**src/rtl/player_ctrl_pkg.sv**
```systemverilog
// Shared types and helpers for the multi-player movement controller.
package player_ctrl_pkg;

   typedef enum logic [1:0] {
      IDLE,
      MOVING,
      JUMPING,
      SLIDING
   } pc_state_t;

   function automatic int max3(input int a, input int b, input int c);
      int m;
      m = (a > b) ? a : b;
      return (m > c) ? m : c;
   endfunction

endpackage

```
**src/rtl/lerp_unit.sv**
```systemverilog
// Signed linear interpolation a + ((b - a) * cnt) / FRAMES, truncated toward zero.
module lerp_unit #(
   parameter int COORD_W = 10,
   parameter int CNT_W   = 5,
   parameter int FRAMES  = 24
) (
   input  logic [COORD_W-1:0] a,
   input  logic [COORD_W-1:0] b,
   input  logic [CNT_W-1:0]   cnt,
   output logic [COORD_W-1:0] value
);

   localparam int XW = 2*COORD_W + 1;

   logic signed [XW-1:0] diff;
   logic signed [XW-1:0] prod;
   logic signed [XW-1:0] quot;

   // Wide signed intermediates so backward moves divide toward zero.
   assign diff  = $signed(XW'(b)) - $signed(XW'(a));
   assign prod  = diff * $signed(XW'(cnt));
   assign quot  = prod / $signed(XW'(FRAMES));
   assign value = COORD_W'($signed(XW'(a)) + quot);

endmodule

```
**src/rtl/multi_player_controller.sv**
```systemverilog
// Turn-based sprite controller: move, jump and optional flag slide for one player per turn.
module multi_player_controller
   import player_ctrl_pkg::*;
#(
   parameter int NUM_PLAYERS  = 4,
   parameter int COORD_W      = 10,
   parameter int START_X      = 20,
   parameter int FLAG_X       = 620,
   parameter int BASE_Y       = 124,
   parameter int FLAG_TOP_Y   = 90,
   parameter int MOVE_FRAMES  = 24,
   parameter int JUMP_FRAMES  = 16,
   parameter int SLIDE_FRAMES = 20,
   parameter int JUMP_PEAK    = 30,
   localparam int PW = (NUM_PLAYERS > 1) ? $clog2(NUM_PLAYERS) : 1
) (
   input  logic                           clk,
   input  logic                           rst,
   input  logic                           frame_tick,
   input  logic                           req_valid,
   output logic                           req_ready,
   input  logic [PW-1:0]                  req_player,
   input  logic [COORD_W-1:0]             req_x,
   output logic                           req_error,
   output logic [NUM_PLAYERS*COORD_W-1:0] player_x,
   output logic [NUM_PLAYERS*COORD_W-1:0] player_y,
   output logic [PW-1:0]                  active,
   output logic                           busy,
   output logic                           turn_done,
   output logic [NUM_PLAYERS-1:0]         flag_done
);

   localparam int MAX_FRAMES = max3(MOVE_FRAMES, JUMP_FRAMES, SLIDE_FRAMES);
   localparam int CNT_W      = (MAX_FRAMES > 1) ? $clog2(MAX_FRAMES) : 1;
   localparam int HALF_J     = JUMP_FRAMES / 2;

   pc_state_t            state;
   logic [CNT_W-1:0]     cnt;
   logic [COORD_W-1:0]   start_x;
   logic [COORD_W-1:0]   target_x;
   logic [COORD_W-1:0]   stored_x [NUM_PLAYERS];
   logic [COORD_W-1:0]   req_target;
   logic [COORD_W-1:0]   move_x;
   logic [COORD_W-1:0]   slide_y;
   logic [COORD_W-1:0]   jump_y;
   logic [31:0]          req_idx;
   logic [31:0]          jump_d;
   logic                 req_drop;
   logic                 last_tick;

   always_comb begin
      req_target = req_x;
      if (32'(req_x) < 32'(START_X)) begin
         req_target = COORD_W'(START_X);
      end else if (32'(req_x) > 32'(FLAG_X)) begin
         req_target = COORD_W'(FLAG_X);
      end
   end

   // Widened index so the range check stays meaningful for non-power-of-two counts.
   assign req_idx  = 32'(req_player);
   assign req_drop = (req_idx >= 32'(NUM_PLAYERS)) || flag_done[req_player];

   assign jump_d = (32'(cnt) <= 32'(HALF_J)) ? 32'(cnt) : 32'(JUMP_FRAMES) - 32'(cnt);
   assign jump_y = COORD_W'(32'(BASE_Y) - (32'(JUMP_PEAK) * jump_d) / 32'(HALF_J));

   lerp_unit #(.COORD_W(COORD_W), .CNT_W(CNT_W), .FRAMES(MOVE_FRAMES)) u_move_lerp (
      .a     (start_x),
      .b     (target_x),
      .cnt   (cnt),
      .value (move_x)
   );

   lerp_unit #(.COORD_W(COORD_W), .CNT_W(CNT_W), .FRAMES(SLIDE_FRAMES)) u_slide_lerp (
      .a     (COORD_W'(FLAG_TOP_Y)),
      .b     (COORD_W'(BASE_Y)),
      .cnt   (cnt),
      .value (slide_y)
   );

   always_comb begin
      case (state)
         MOVING:  last_tick = (cnt == CNT_W'(MOVE_FRAMES - 1));
         JUMPING: last_tick = (cnt == CNT_W'(JUMP_FRAMES - 1));
         SLIDING: last_tick = (cnt == CNT_W'(SLIDE_FRAMES - 1));
         default: last_tick = 1'b0;
      endcase
   end

   always_ff @(posedge clk or posedge rst) begin
      if (rst) begin
         state     <= IDLE;
         cnt       <= '0;
         active    <= '0;
         start_x   <= COORD_W'(START_X);
         target_x  <= COORD_W'(START_X);
         flag_done <= '0;
         turn_done <= 1'b0;
         req_error <= 1'b0;
         for (int i = 0; i < NUM_PLAYERS; i++) begin
            stored_x[i] <= COORD_W'(START_X);
         end
      end else begin
         turn_done <= 1'b0;
         req_error <= 1'b0;
         case (state)
            IDLE: begin
               if (req_valid) begin
                  active <= req_player;
                  cnt    <= '0;
                  if (req_drop) begin
                     req_error <= 1'b1;
                  end else begin
                     start_x  <= stored_x[req_player];
                     target_x <= req_target;
                     state    <= (req_target == stored_x[req_player]) ? JUMPING : MOVING;
                  end
               end
            end
            default: begin
               if (frame_tick) begin
                  if (!last_tick) begin
                     cnt <= cnt + 1'b1;
                  end else begin
                     cnt <= '0;
                     case (state)
                        MOVING: begin
                           stored_x[active] <= target_x;
                           state            <= JUMPING;
                        end
                        JUMPING: begin
                           if (target_x == COORD_W'(FLAG_X)) begin
                              state <= SLIDING;
                           end else begin
                              state     <= IDLE;
                              turn_done <= 1'b1;
                           end
                        end
                        default: begin
                           flag_done[active] <= 1'b1;
                           state             <= IDLE;
                           turn_done         <= 1'b1;
                        end
                     endcase
                  end
               end
            end
         endcase
      end
   end

   assign req_ready = (state == IDLE);
   assign busy      = !req_ready;

   // Only the animating player deviates from its stored position.
   for (genvar gi = 0; gi < NUM_PLAYERS; gi++) begin : g_out
      logic live;
      assign live = (state != IDLE) && (active == PW'(gi));
      assign player_x[gi*COORD_W +: COORD_W] = !live ? stored_x[gi] :
                                               (state == MOVING) ? move_x : target_x;
      assign player_y[gi*COORD_W +: COORD_W] = !live ? COORD_W'(BASE_Y) :
                                               (state == MOVING)  ? COORD_W'(BASE_Y) :
                                               (state == JUMPING) ? jump_y : slide_y;
   end

endmodule

```
**config.mk**
```make
export PLATFORM = asap7
export DESIGN_NAME = multi_player_controller
export DESIGN_NICKNAME = d
export VERILOG_FILES = /design/src/rtl/player_ctrl_pkg.sv /design/src/rtl/lerp_unit.sv /design/src/rtl/multi_player_controller.sv
export SDC_FILE = /design/constraint.sdc
export NUM_CORES = 1
export LEC_CHECK = 0
export ABC_CLOCK_PERIOD_IN_PS = 1506
export BUFFER_PORTS_ARGS = -buffer_cell BUFx2_ASAP7_75t_R
export CORE_MARGIN = 1
export CORE_UTILIZATION = 25
export CORNER = BC
export DETAILED_ROUTE_END_ITERATION = 6
export GPL_TIMING_DRIVEN = 0
export SYNTH_ARGS = -nofsm -noshare
export SYNTH_HDL_FRONTEND = slang
export SYNTH_HIERARCHICAL = 1
export SYNTH_MINIMUM_KEEP_SIZE = 0
export SYNTH_SLANG_ARGS = --single-unit
```
**constraint.sdc**
```tcl
# times in ps, capacitances in fF
create_clock -name clk -period 1506 [get_ports clk]
set_input_delay 75.3 -clock clk [delete_from_list [all_inputs] [get_ports clk]]
set_output_delay 75.3 -clock clk [all_outputs]
set_load 1 [all_outputs]
```
==> results by group, run 1 <==
Status
  • Outcome: finished, final reports clean

Synthesis
  • Top_reg_cell synth: DFFASRHQNx1
  • Register area share after synthesis: between 10% and 20%
  • Synthesized area per cell: around 0.12 µm²
  • Yosys cell types: 57
  • Post-synth top area cell: DFFASRHQNx1
  • #FFs+latches synth: between 70 and 80
  • Ys async rst share: 100%
  • Cell count after synthesis: roughly 2,100
  • Share of the synthesized area in the top cell type: a little under an eighth
  • Warnings from Yosys: 34
  • Post-Syn Area: 247 µm²
  • Area contributors post-synth: DFFASRHQNx1, XNOR2x2, NAND2x1

Finish
  • Final Non-Filler Cells: roughly 2,700
  • Syn-to-layout area delta: 10.0%
  • Filler cells: around 4,600
  • Share of cells above drive strength 1: approximately 41%
  • Ant diodes: 0
  • Nets@finish: ~2,400

Clock tree
  • Reg clk slew, reported paths: 13 ps
  • Post-CTS resize count: 0
  • Inserted Clock Buffers: 9
  • CTS max path bufs: 2
  • Hold_buf cts: 0
  • Post CTS Setup Buffer Count: 0
  • CTS Root Cell: BUFx8
  • # clock sinks: 75
  • TritonCTS clock tree: done
  • Worst-Skew Late Latency: roughly 43 ps
  • # H-tree levels: 3

STA
  • Final worst-path cycle share: 88.4%
  • Fin. Hold Viols: 0
  • Worst slew pin tran: 130 ps
  • Slew Limit Fails: 0
  • Max frequency: around 750 MHz
  • Final setup fails: 0
  • Setup_tns: 0 ps
  • Clock Skews: 3.57 ps
  • Final min period: approximately 1300 ps
  • Relative slew slack: between 50 and 60%
  • RSZ-0062 raised after global routing: no

Placement
  • I/O Buffers: roughly 100
  • Final Wtd Congestion: 0.586
  • DPL Wire Length: 4990 µm
  • Dpl cells: about 2,700

Critical path
  • CP startpoint kind: flop
  • Reg2reg start: cnt[2]
  • Setup crit end: player_x[19]
  • CP max-delay cell: FAx1
  • Crit end category: output pin
  • Flop-to-flop setup slack: ~1200 ps
  • R2R Path End: stored_x[32]
  • R2R depth: 9
  • CP max stage delay: around 77 ps
  • Setup CP Type: reg -> out
  • Worst endpoint required time: roughly 1400 ps
  • Crit Path Max Fanout: 10
  • Arr. time, crit path: about 1300 ps
  • Worst setup path startpoint: target_x[0]

Floorplanning
  • Ports: around 110
  • Core Rows: around 120
  • Die width: about 33 µm
  • Starting Density: 25.1%
  • Die area: 1120 µm²
  • Die height: ~33 µm
  • CORE AREA: slightly below 1000 µm²

Run
  • Max-Cap Viols: 0

Global route
  • GRT Util Overall: 6.38%
  • Largest net degree at the start of global routing: 31
  • Global-route wire length before repair: 9400 µm
  • Vias in the first global route: 17,400
  • GR Overflow Total: 0

Route
  • First drt pass iteration count: 4
  • Iter 0 DRT Violations: roughly 460
  • Final ANT Viol Nets: 0
  • DRC violations left: 0
  • Wire per inst: around 2.3 µm
  • Routed vias: approximately 20,000
  • Via density per instance: 7.53
  • Final WL: 6090 µm

Worst hold path
  • Hold Crit Start: flag_done[0]
  • Hold Path Class: reg -> reg
per-layer routing:
metal	share of wire [%]	wire length [µm]	track usage (%)
M2	42	2550	16.7
M7	0	0	0
M4	9.3	564	0.995
M6	0.16	10	0.105
M3	48	2900	12.6
M5	1.1	68	0.517
cell families (layout without fill, tap and decap cells):
logic type / Yosys count / after routing / share of synthesized area (%)
AND/OR/NAND/NOR: 811 / 811 / 30.4
XOR/XNOR: 205 / 205 / 13.3
buffers and inverters: 331 / 450 / 7.76
AO/OA/AOI/OAI: 592 / 592 / 29.9
flip-flops: 75 / 75 / 11.5
adder cells (fa/ha/maj): 102 / 102 / 7.10
other: 2 / 138 / 0.0354
worst min-delay path by stage:
stage | endpoint | cells after the start | slack [ps]
CTS | flag_done[0] | 1 | 37
floorplan | flag_done[0] | 1 | 36
detailed placement | flag_done[0] | 1 | 37
global placement | flag_done[0] | 1 | 37
finish | flag_done[0] | 1 | 37
global route | flag_done[0] | 1 | 39
synth_stat cells (39+ instances only):
master,instances
OA211x2,51
AO21x1,128
OR3x1,80
AOI21x1,50
XNOR2x2,139
NAND2x1,191
OR2x2,57
MAJx2,45
OA21x2,134
XOR2x2,62
INVx1,209
NOR2x1,72
FAx1,57
DFFASRHQNx1,75
AND2x2,180
OAI21x1,39
AND3x1,104
BUFx2,92
cell type report:
cell class	instances	area, µm²	area share, %
multi-input combinational	1710	199	73.3
sequential	75	28.4	10.5
buffer	118	9.77	3.60
inverter	213	9.40	3.46
tap	291	8.49	3.12
timing repair buffer	105	8.15	3.00
tie	138	6.04	2.22
clock buffer	10	1.81	0.666
clock inverter	4	0.321	0.118
cell usage in the layout, fill, tap and decap left out, types with 27 or more instances in the layout:
cell type and instances:
AO21x1 128, OR4x1 37, AOI21x1 50, AND4x1 36, DFFASRHQNx1 75, OAI21x1 39
TIELOx1 28, XNOR2x2 139, OR3x1 80, AND2x2 180, MAJx2 45, NAND2x1 191
AO221x1 27, AND3x1 104, TIEHIx1 110, INVx1 208, OA21x2 134, NOR2x1 72
XOR2x2 62, OR2x2 57, BUFx2 195, OA211x2 51, FAx1 57
state kept, by name, indices dropped and copies added, names as in the netlist:
name / flops
turn_done: 1
active: 2
target_x: 10
cnt: 5
flag_done: 4
start_x: 10
stored_x: 40
state: 2
req_error: 1
stage by stage:
stage	setup WS, ps	area (µm²)	util [%]	hold slack, ps
after floorplan	341	253	-	35.9
after detailed placement	227	269	27.4	37.1
after global placement	225	269	27.4	36.7
after global routing	138	272	27.6	38.9
final	175	272	27.6	37.5
after CTS	180	272	27.6	37.3
worst max-delay path: cells and delay by family, from the launching register on:
family	cells	cell delay (ps)
XOR/XNOR	7	176
buffers and inverters	9	171
AND/OR/NAND/NOR	11	233
adder cells (fa/ha/maj)	4	155
flip-flops	1	47
AO/OA/AOI/OAI	17	407
Power of run 1 is left out: the tool's default activity adds up to more than one toggle a clock period on the data nets, which glitch-free logic cannot reach.
==> inputs of run 2 (changes only) <==
--- a/config.mk
+++ b/config.mk
@@ -7,11 +7,12 @@
 export LEC_CHECK = 0
 export ABC_CLOCK_PERIOD_IN_PS = 1506
 export BUFFER_PORTS_ARGS = -buffer_cell BUFx2_ASAP7_75t_R
-export CORE_MARGIN = 1
+export CORE_MARGIN = 1.2
 export CORE_UTILIZATION = 25
 export CORNER = BC
 export DETAILED_ROUTE_END_ITERATION = 6
 export GPL_TIMING_DRIVEN = 0
+export SKIP_LAST_GASP = 1
 export SYNTH_ARGS = -nofsm -noshare
 export SYNTH_HDL_FRONTEND = slang
 export SYNTH_HIERARCHICAL = 1
==> run 2 against run 1 <==
Clock skew shrank 0.41 ps. Wire length grew 0.66%. Final cell count shrank 0.11%. Via count is essentially flat. Clock-buffer cell count is the same. Cell area is essentially flat. First-iteration DRC count shrank 8.1%. Register-to-register slack lost 3 ps. Critical path depth is the same. Flip-flop and latch count is the same.
==> results by group, run 2 (synthesis gave the netlist of run 1 again) <==
Global route
  • M2 Use GR: about 16%
  • Vias in the first global route: approximately 17,000
  • M4 Usage GRT: under 10%
  • GRT Util Overall: between 6 and 7%
  • GR Overflow Total: 0
  • Busiest grt layer: M2
  • Global routing usage on M3: between 10% and 20%
  • Global-route wire length before repair: 9440 µm
  • Largest net degree at the start of global routing: 37

Placement
  • Final Wtd Congestion: 0.581
  • DPL Wire Length: ~5000 µm
  • Dpl cells: approximately 2,600
  • I/O Buffers: 103

Floorplanning
  • CORE AREA: ~1000 µm²
  • Die height: 33.8 µm
  • Ports: ~110
  • Die width: about 34 µm
  • Core Rows: about 120
  • Starting Density: between 20% and 30%
  • Die area: roughly 1100 µm²

Route
  • Iter 0 DRT Violations: 420
  • Final WL: between 6000 and 7000 µm
  • DRC violations left: 0
  • Via density per instance: around 7.5
  • Routed vias: around 20,000
  • Wire per inst: ~2.3 µm
  • First drt pass iteration count: 4
  • Final ANT Viol Nets: 0

STA
  • Relative slew slack: 58.1%
  • Final setup fails: 0
  • Worst slew pin tran: between 100 and 150 ps
  • Setup_tns: 0 ps
  • Final min period: approximately 1300 ps
  • Clock Skews: around 3.2 ps
  • Final worst-path cycle share: between 80 and 90%
  • Final hold slack: ~37 ps
  • RSZ-0062 raised after global routing: no
  • Max frequency: roughly 750 MHz
  • Fin. Hold Viols: 0
  • Slew Limit Fails: 0

Critical path
  • CP startpoint kind: flop
  • Setup crit end: player_x[9]
  • Crit Path Max Fanout: 10
  • R2R Path End: stored_x[32]
  • Worst endpoint required time: roughly 1400 ps
  • Arr. time, crit path: approximately 1300 ps
  • Crit end category: output pin
  • Flop-to-flop setup slack: around 1200 ps
  • Reg2reg start: cnt[2]
  • CP max stage delay: about 77 ps
  • R2R depth: 9
  • CP max-delay cell: FAx1
  • Worst setup path startpoint: target_x[0]
  • Setup CP Type: reg -> out

Clock tree
  • CTS Root Cell: BUFx8
  • Worst-Skew Late Latency: about 42 ps
  • Inserted Clock Buffers: 9
  • # H-tree levels: 3
  • Reg clk slew, reported paths: between 10 and 15 ps
  • # clock sinks: 75
  • Post-CTS resize count: 0
  • Hold_buf cts: 0
  • TritonCTS clock tree: done
  • Post CTS Setup Buffer Count: 0
  • CTS max path bufs: 2

Status
  • Outcome: finished, final reports clean

Finish
  • Regs by FF count: stored_x (40), start_x (10), target_x (10)
  • Commonest non-fill, non-tap cell in the layout: INVx1
  • Ant diodes: 0
  • Nets@finish: 2,443
  • Most frequent cells in the layout: INVx1, BUFx2, NAND2x1
  • Final Non-Filler Cells: roughly 2,700
  • Share of cells above drive strength 1: 41.4%
  • Top reg by flops: stored_x
  • Max reg flops: 40
  • Syn-to-layout area delta: 9.98%
  • Final core utilization: approximately 28%

Worst hold path
  • Hold Path Class: reg -> reg

Run
  • Max-Cap Viols: 0
## run 2: cell counts in the layout (fill, tap and decap cells not counted)
Identical to the previous run, type by type.
## run 2: worst min-delay path by stage
stage               cells after the start    startpoint      endpoint
floorplan                               1  flag_done[0]  flag_done[0]
global placement                        1  flag_done[0]  flag_done[0]
detailed placement                      1  flag_done[0]  flag_done[0]
CTS                                     1  flag_done[0]  flag_done[0]
global route                            1  flag_done[0]  flag_done[0]
finish                                  1  flag_done[0]  flag_done[0]
## run 2: area by class of cell
class	count	area [µm²]
multi-input combinational	1710	199
fill	4498	703
sequential	75	28.4
tie	138	6.04
tap	288	8.40
timing repair buffer	105	8.15
inverter	213	9.40
buffer	118	9.77
clock buffer	10	1.81
clock inverter	4	0.321
## run 2: per-stage QoR
step	instance area [µm²]	setup WS [ps]
final	272	179
after global routing	272	135
after CTS	272	180
after detailed placement	269	228
after global placement	269	227
after floorplan	253	341
## run 2: per-layer routing
layer,vias to the layer above,share of wire (%),routed length [µm]
M4,72,9.5,583
M7,-,0,0
M1,7642,-,-
M3,1068,48,2930
M2,11300,42,2560
M6,0,0,0
M5,2,1.0,64
## run 2: critical path: cells and delay by family (launching register included)
kind,cells,cell delay [ps]
AOI/OAI and AO/OA,17,404
and+or+nand+nor,11,235
xor gates and xnor gates,7,176
buffers and inverters,9,167
adders and majority gates,4,154
DFF,1,47
Power of run 2 is left out for the same reason.
==> inputs of run 3 (changes only) <==
--- a/config.mk
+++ b/config.mk
@@ -7,11 +7,14 @@
 export LEC_CHECK = 0
 export ABC_CLOCK_PERIOD_IN_PS = 1506
 export BUFFER_PORTS_ARGS = -buffer_cell BUFx2_ASAP7_75t_R
+export CELL_PAD_IN_SITES_DETAIL_PLACEMENT = 1
+export CELL_PAD_IN_SITES_GLOBAL_PLACEMENT = 1
 export CORE_MARGIN = 1.2
 export CORE_UTILIZATION = 25
 export CORNER = BC
 export DETAILED_ROUTE_END_ITERATION = 6
 export GPL_TIMING_DRIVEN = 0
+export PLACE_DENSITY_LB_ADDON = 0.1
 export SKIP_LAST_GASP = 1
 export SYNTH_ARGS = -nofsm -noshare
 export SYNTH_HDL_FRONTEND = slang
==> run 3 against run 2 <==
Worst hold slack better by 0.11 ps. Final cell count hardly changed. Core utilization is 0.084 points higher. Non-clock buffer count stayed put. Setup slack worse by 26 ps. Sequential share of layout area hardly changed. Cell area is 0.30% higher. Largest cell class unchanged.
==> results by group, run 3 (synthesis gave the netlist of run 1 again) <==
Critical path
  • CP top delay family: compound AO/OA/AOI/OAI gates
  • Reg2reg start: cnt[2]
  • CP max stage delay: 78 ps
  • Setup CP Type: reg -> out
  • Crit end category: output pin
  • Flop-to-flop setup slack: roughly 1200 ps
  • Crit Path Max Fanout: 10
  • CP startpoint kind: flop
  • CP max-delay cell: FAx1
  • R2R Path End: stored_x[6]
  • Arr. time, crit path: 1278 ps
  • R2R depth: 8
  • CP bufs+invs: 9
  • Worst endpoint required time: 1431 ps

Finish
  • Share of cells above drive strength 1: about two fifths
  • Top reg by flops: stored_x
  • Ant diodes: 0
  • Nets@finish: 2,443
  • Most frequent cells in the layout: INVx1, BUFx2, NAND2x1
  • Max reg flops: 40
  • Commonest non-fill, non-tap cell in the layout: INVx1
  • Regs by FF count: stored_x (40), start_x (10), target_x (10)
  • Syn-to-layout area delta: 10.3%

Placement
  • Final Wtd Congestion: around 0.56
  • DPL Wire Length: between 6000 and 7000 µm
  • Worst slack at placement: ~200 ps
  • I/O Buffers: slightly above 100

Global route
  • GRT Util Overall: roughly 7.4%
  • Global-route wire length before repair: about 11,000 µm
  • Vias in the first global route: around 19,000
  • Largest net degree at the start of global routing: 34
  • GR Overflow Total: 0

Route
  • First drt pass iteration count: 4
  • Wire per inst: roughly 2.7 µm
  • Final WL: about 7300 µm
  • Via density per instance: approximately 7.6
  • Final ANT Viol Nets: 0
  • Iter 0 DRT Violations: 350
  • DRC violations left: 0
  • Routed vias: a little over 20,000

Clock tree
  • CTS Root Cell: BUFx8
  • Worst-Skew Late Latency: 42 ps
  • CTS max path bufs: 2
  • Hold_buf cts: 0
  • # H-tree levels: 3
  • Reg clk slew, reported paths: roughly 13 ps
  • Post CTS Setup Buffer Count: 0
  • # clock sinks: 75
  • Inserted Clock Buffers: 9
  • TritonCTS clock tree: done
  • Post-CTS resize count: 0

Floorplanning
  • Die height: 33.8 µm
  • CORE AREA: 974 µm²
  • Ports: 106
  • Core Rows: between 100 and 150
  • Starting Density: about 25%
  • Die width: roughly 34 µm
  • Die area: ~1100 µm²

STA
  • RSZ-0062 raised after global routing: no
  • Slew Limit Fails: 0
  • Relative slew slack: between 60% and 70%
  • Worst slew pin tran: ~130 ps
  • Max frequency: 739 MHz
  • Final setup fails: 0
  • Clock Skews: 3.04 ps
  • Final min period: around 1400 ps
  • Final worst-path cycle share: 89.9%
  • Setup_tns: 0 ps
  • Final hold slack: about 37 ps
  • Setup ws final: approximately 150 ps
  • Fin. Hold Viols: 0

Run
  • Max-Cap Viols: 0

Status
  • Outcome: finished, final reports clean

Worst hold path
  • Hold depth: 1
  • Hold Path Class: reg -> reg
  • Hold Crit Start: flag_done[0]
  • Hold EP: flag_done[0]
run 3: changes by cell type in the layout (fill, tap and decap cells not counted):
cell / before / now
BUFx12: 1 / 4
INVx4: 2 / 1
BUFx8: 9 / 11
INVx3: 3 / 1
run 3: per-layer routing:
layer  track usage [%]  part of all wire [%]  up-vias  wire length [µm]
M1                   -                     -     7644                 -
M2                17.4                    42    11800              3080
M3                16.7                    53      635              3870
M4               0.501                   3.0      108               217
M5               0.837                   1.5        0               112
M6                   0                     0        0                 0
M7                   0                     0        -                 0
run 3: how the worst max path moves through the flow:
stage / startpoint / endpoint / slack, ps / depth (start not counted)
2_1_floorplan: target_x[0] / player_x[9] / 341 / 47
3_3_place_gp: target_x[0] / player_x[19] / 201 / 48
3_5_place_dp: target_x[0] / player_x[19] / 197 / 48
4_1_cts: target_x[0] / player_x[19] / 147 / 48
5_1_grt: target_x[0] / player_x[9] / 101 / 48
6_report: target_x[0] / player_x[9] / 153 / 48
run 3: metrics by stage:
step,util (%),std cells,area [µm²]
6_report,28.0,2663,272
5_1_grt,28.0,2663,272
4_1_cts,28.0,2663,272
3_5_place_dp,27.7,2647,269
3_3_place_gp,27.6,2645,269
2_1_floorplan,-,2254,253
run 3: cell type report:
type                    count  area, µm²
plain buffers             118       9.77
tie cells                 138       6.04
well taps                 288       8.40
repair buffers            105       8.15
inverters                 213       9.40
clock inverters             1     0.0875
clock buffers              15       2.86
fillers                  5469        702
multi-input cells        1710        199
flip-flops and latches     75       28.4
run 3: worst register-to-register path: cells and delay by family (launching register included):
family	cells	stage delay [ps]
flip-flops	1	39
AND/OR/NAND/NOR	2	85
AO/OA/AOI/OAI	3	74
buffers and inverters	3	89
Power of run 3 is left out for the same reason.
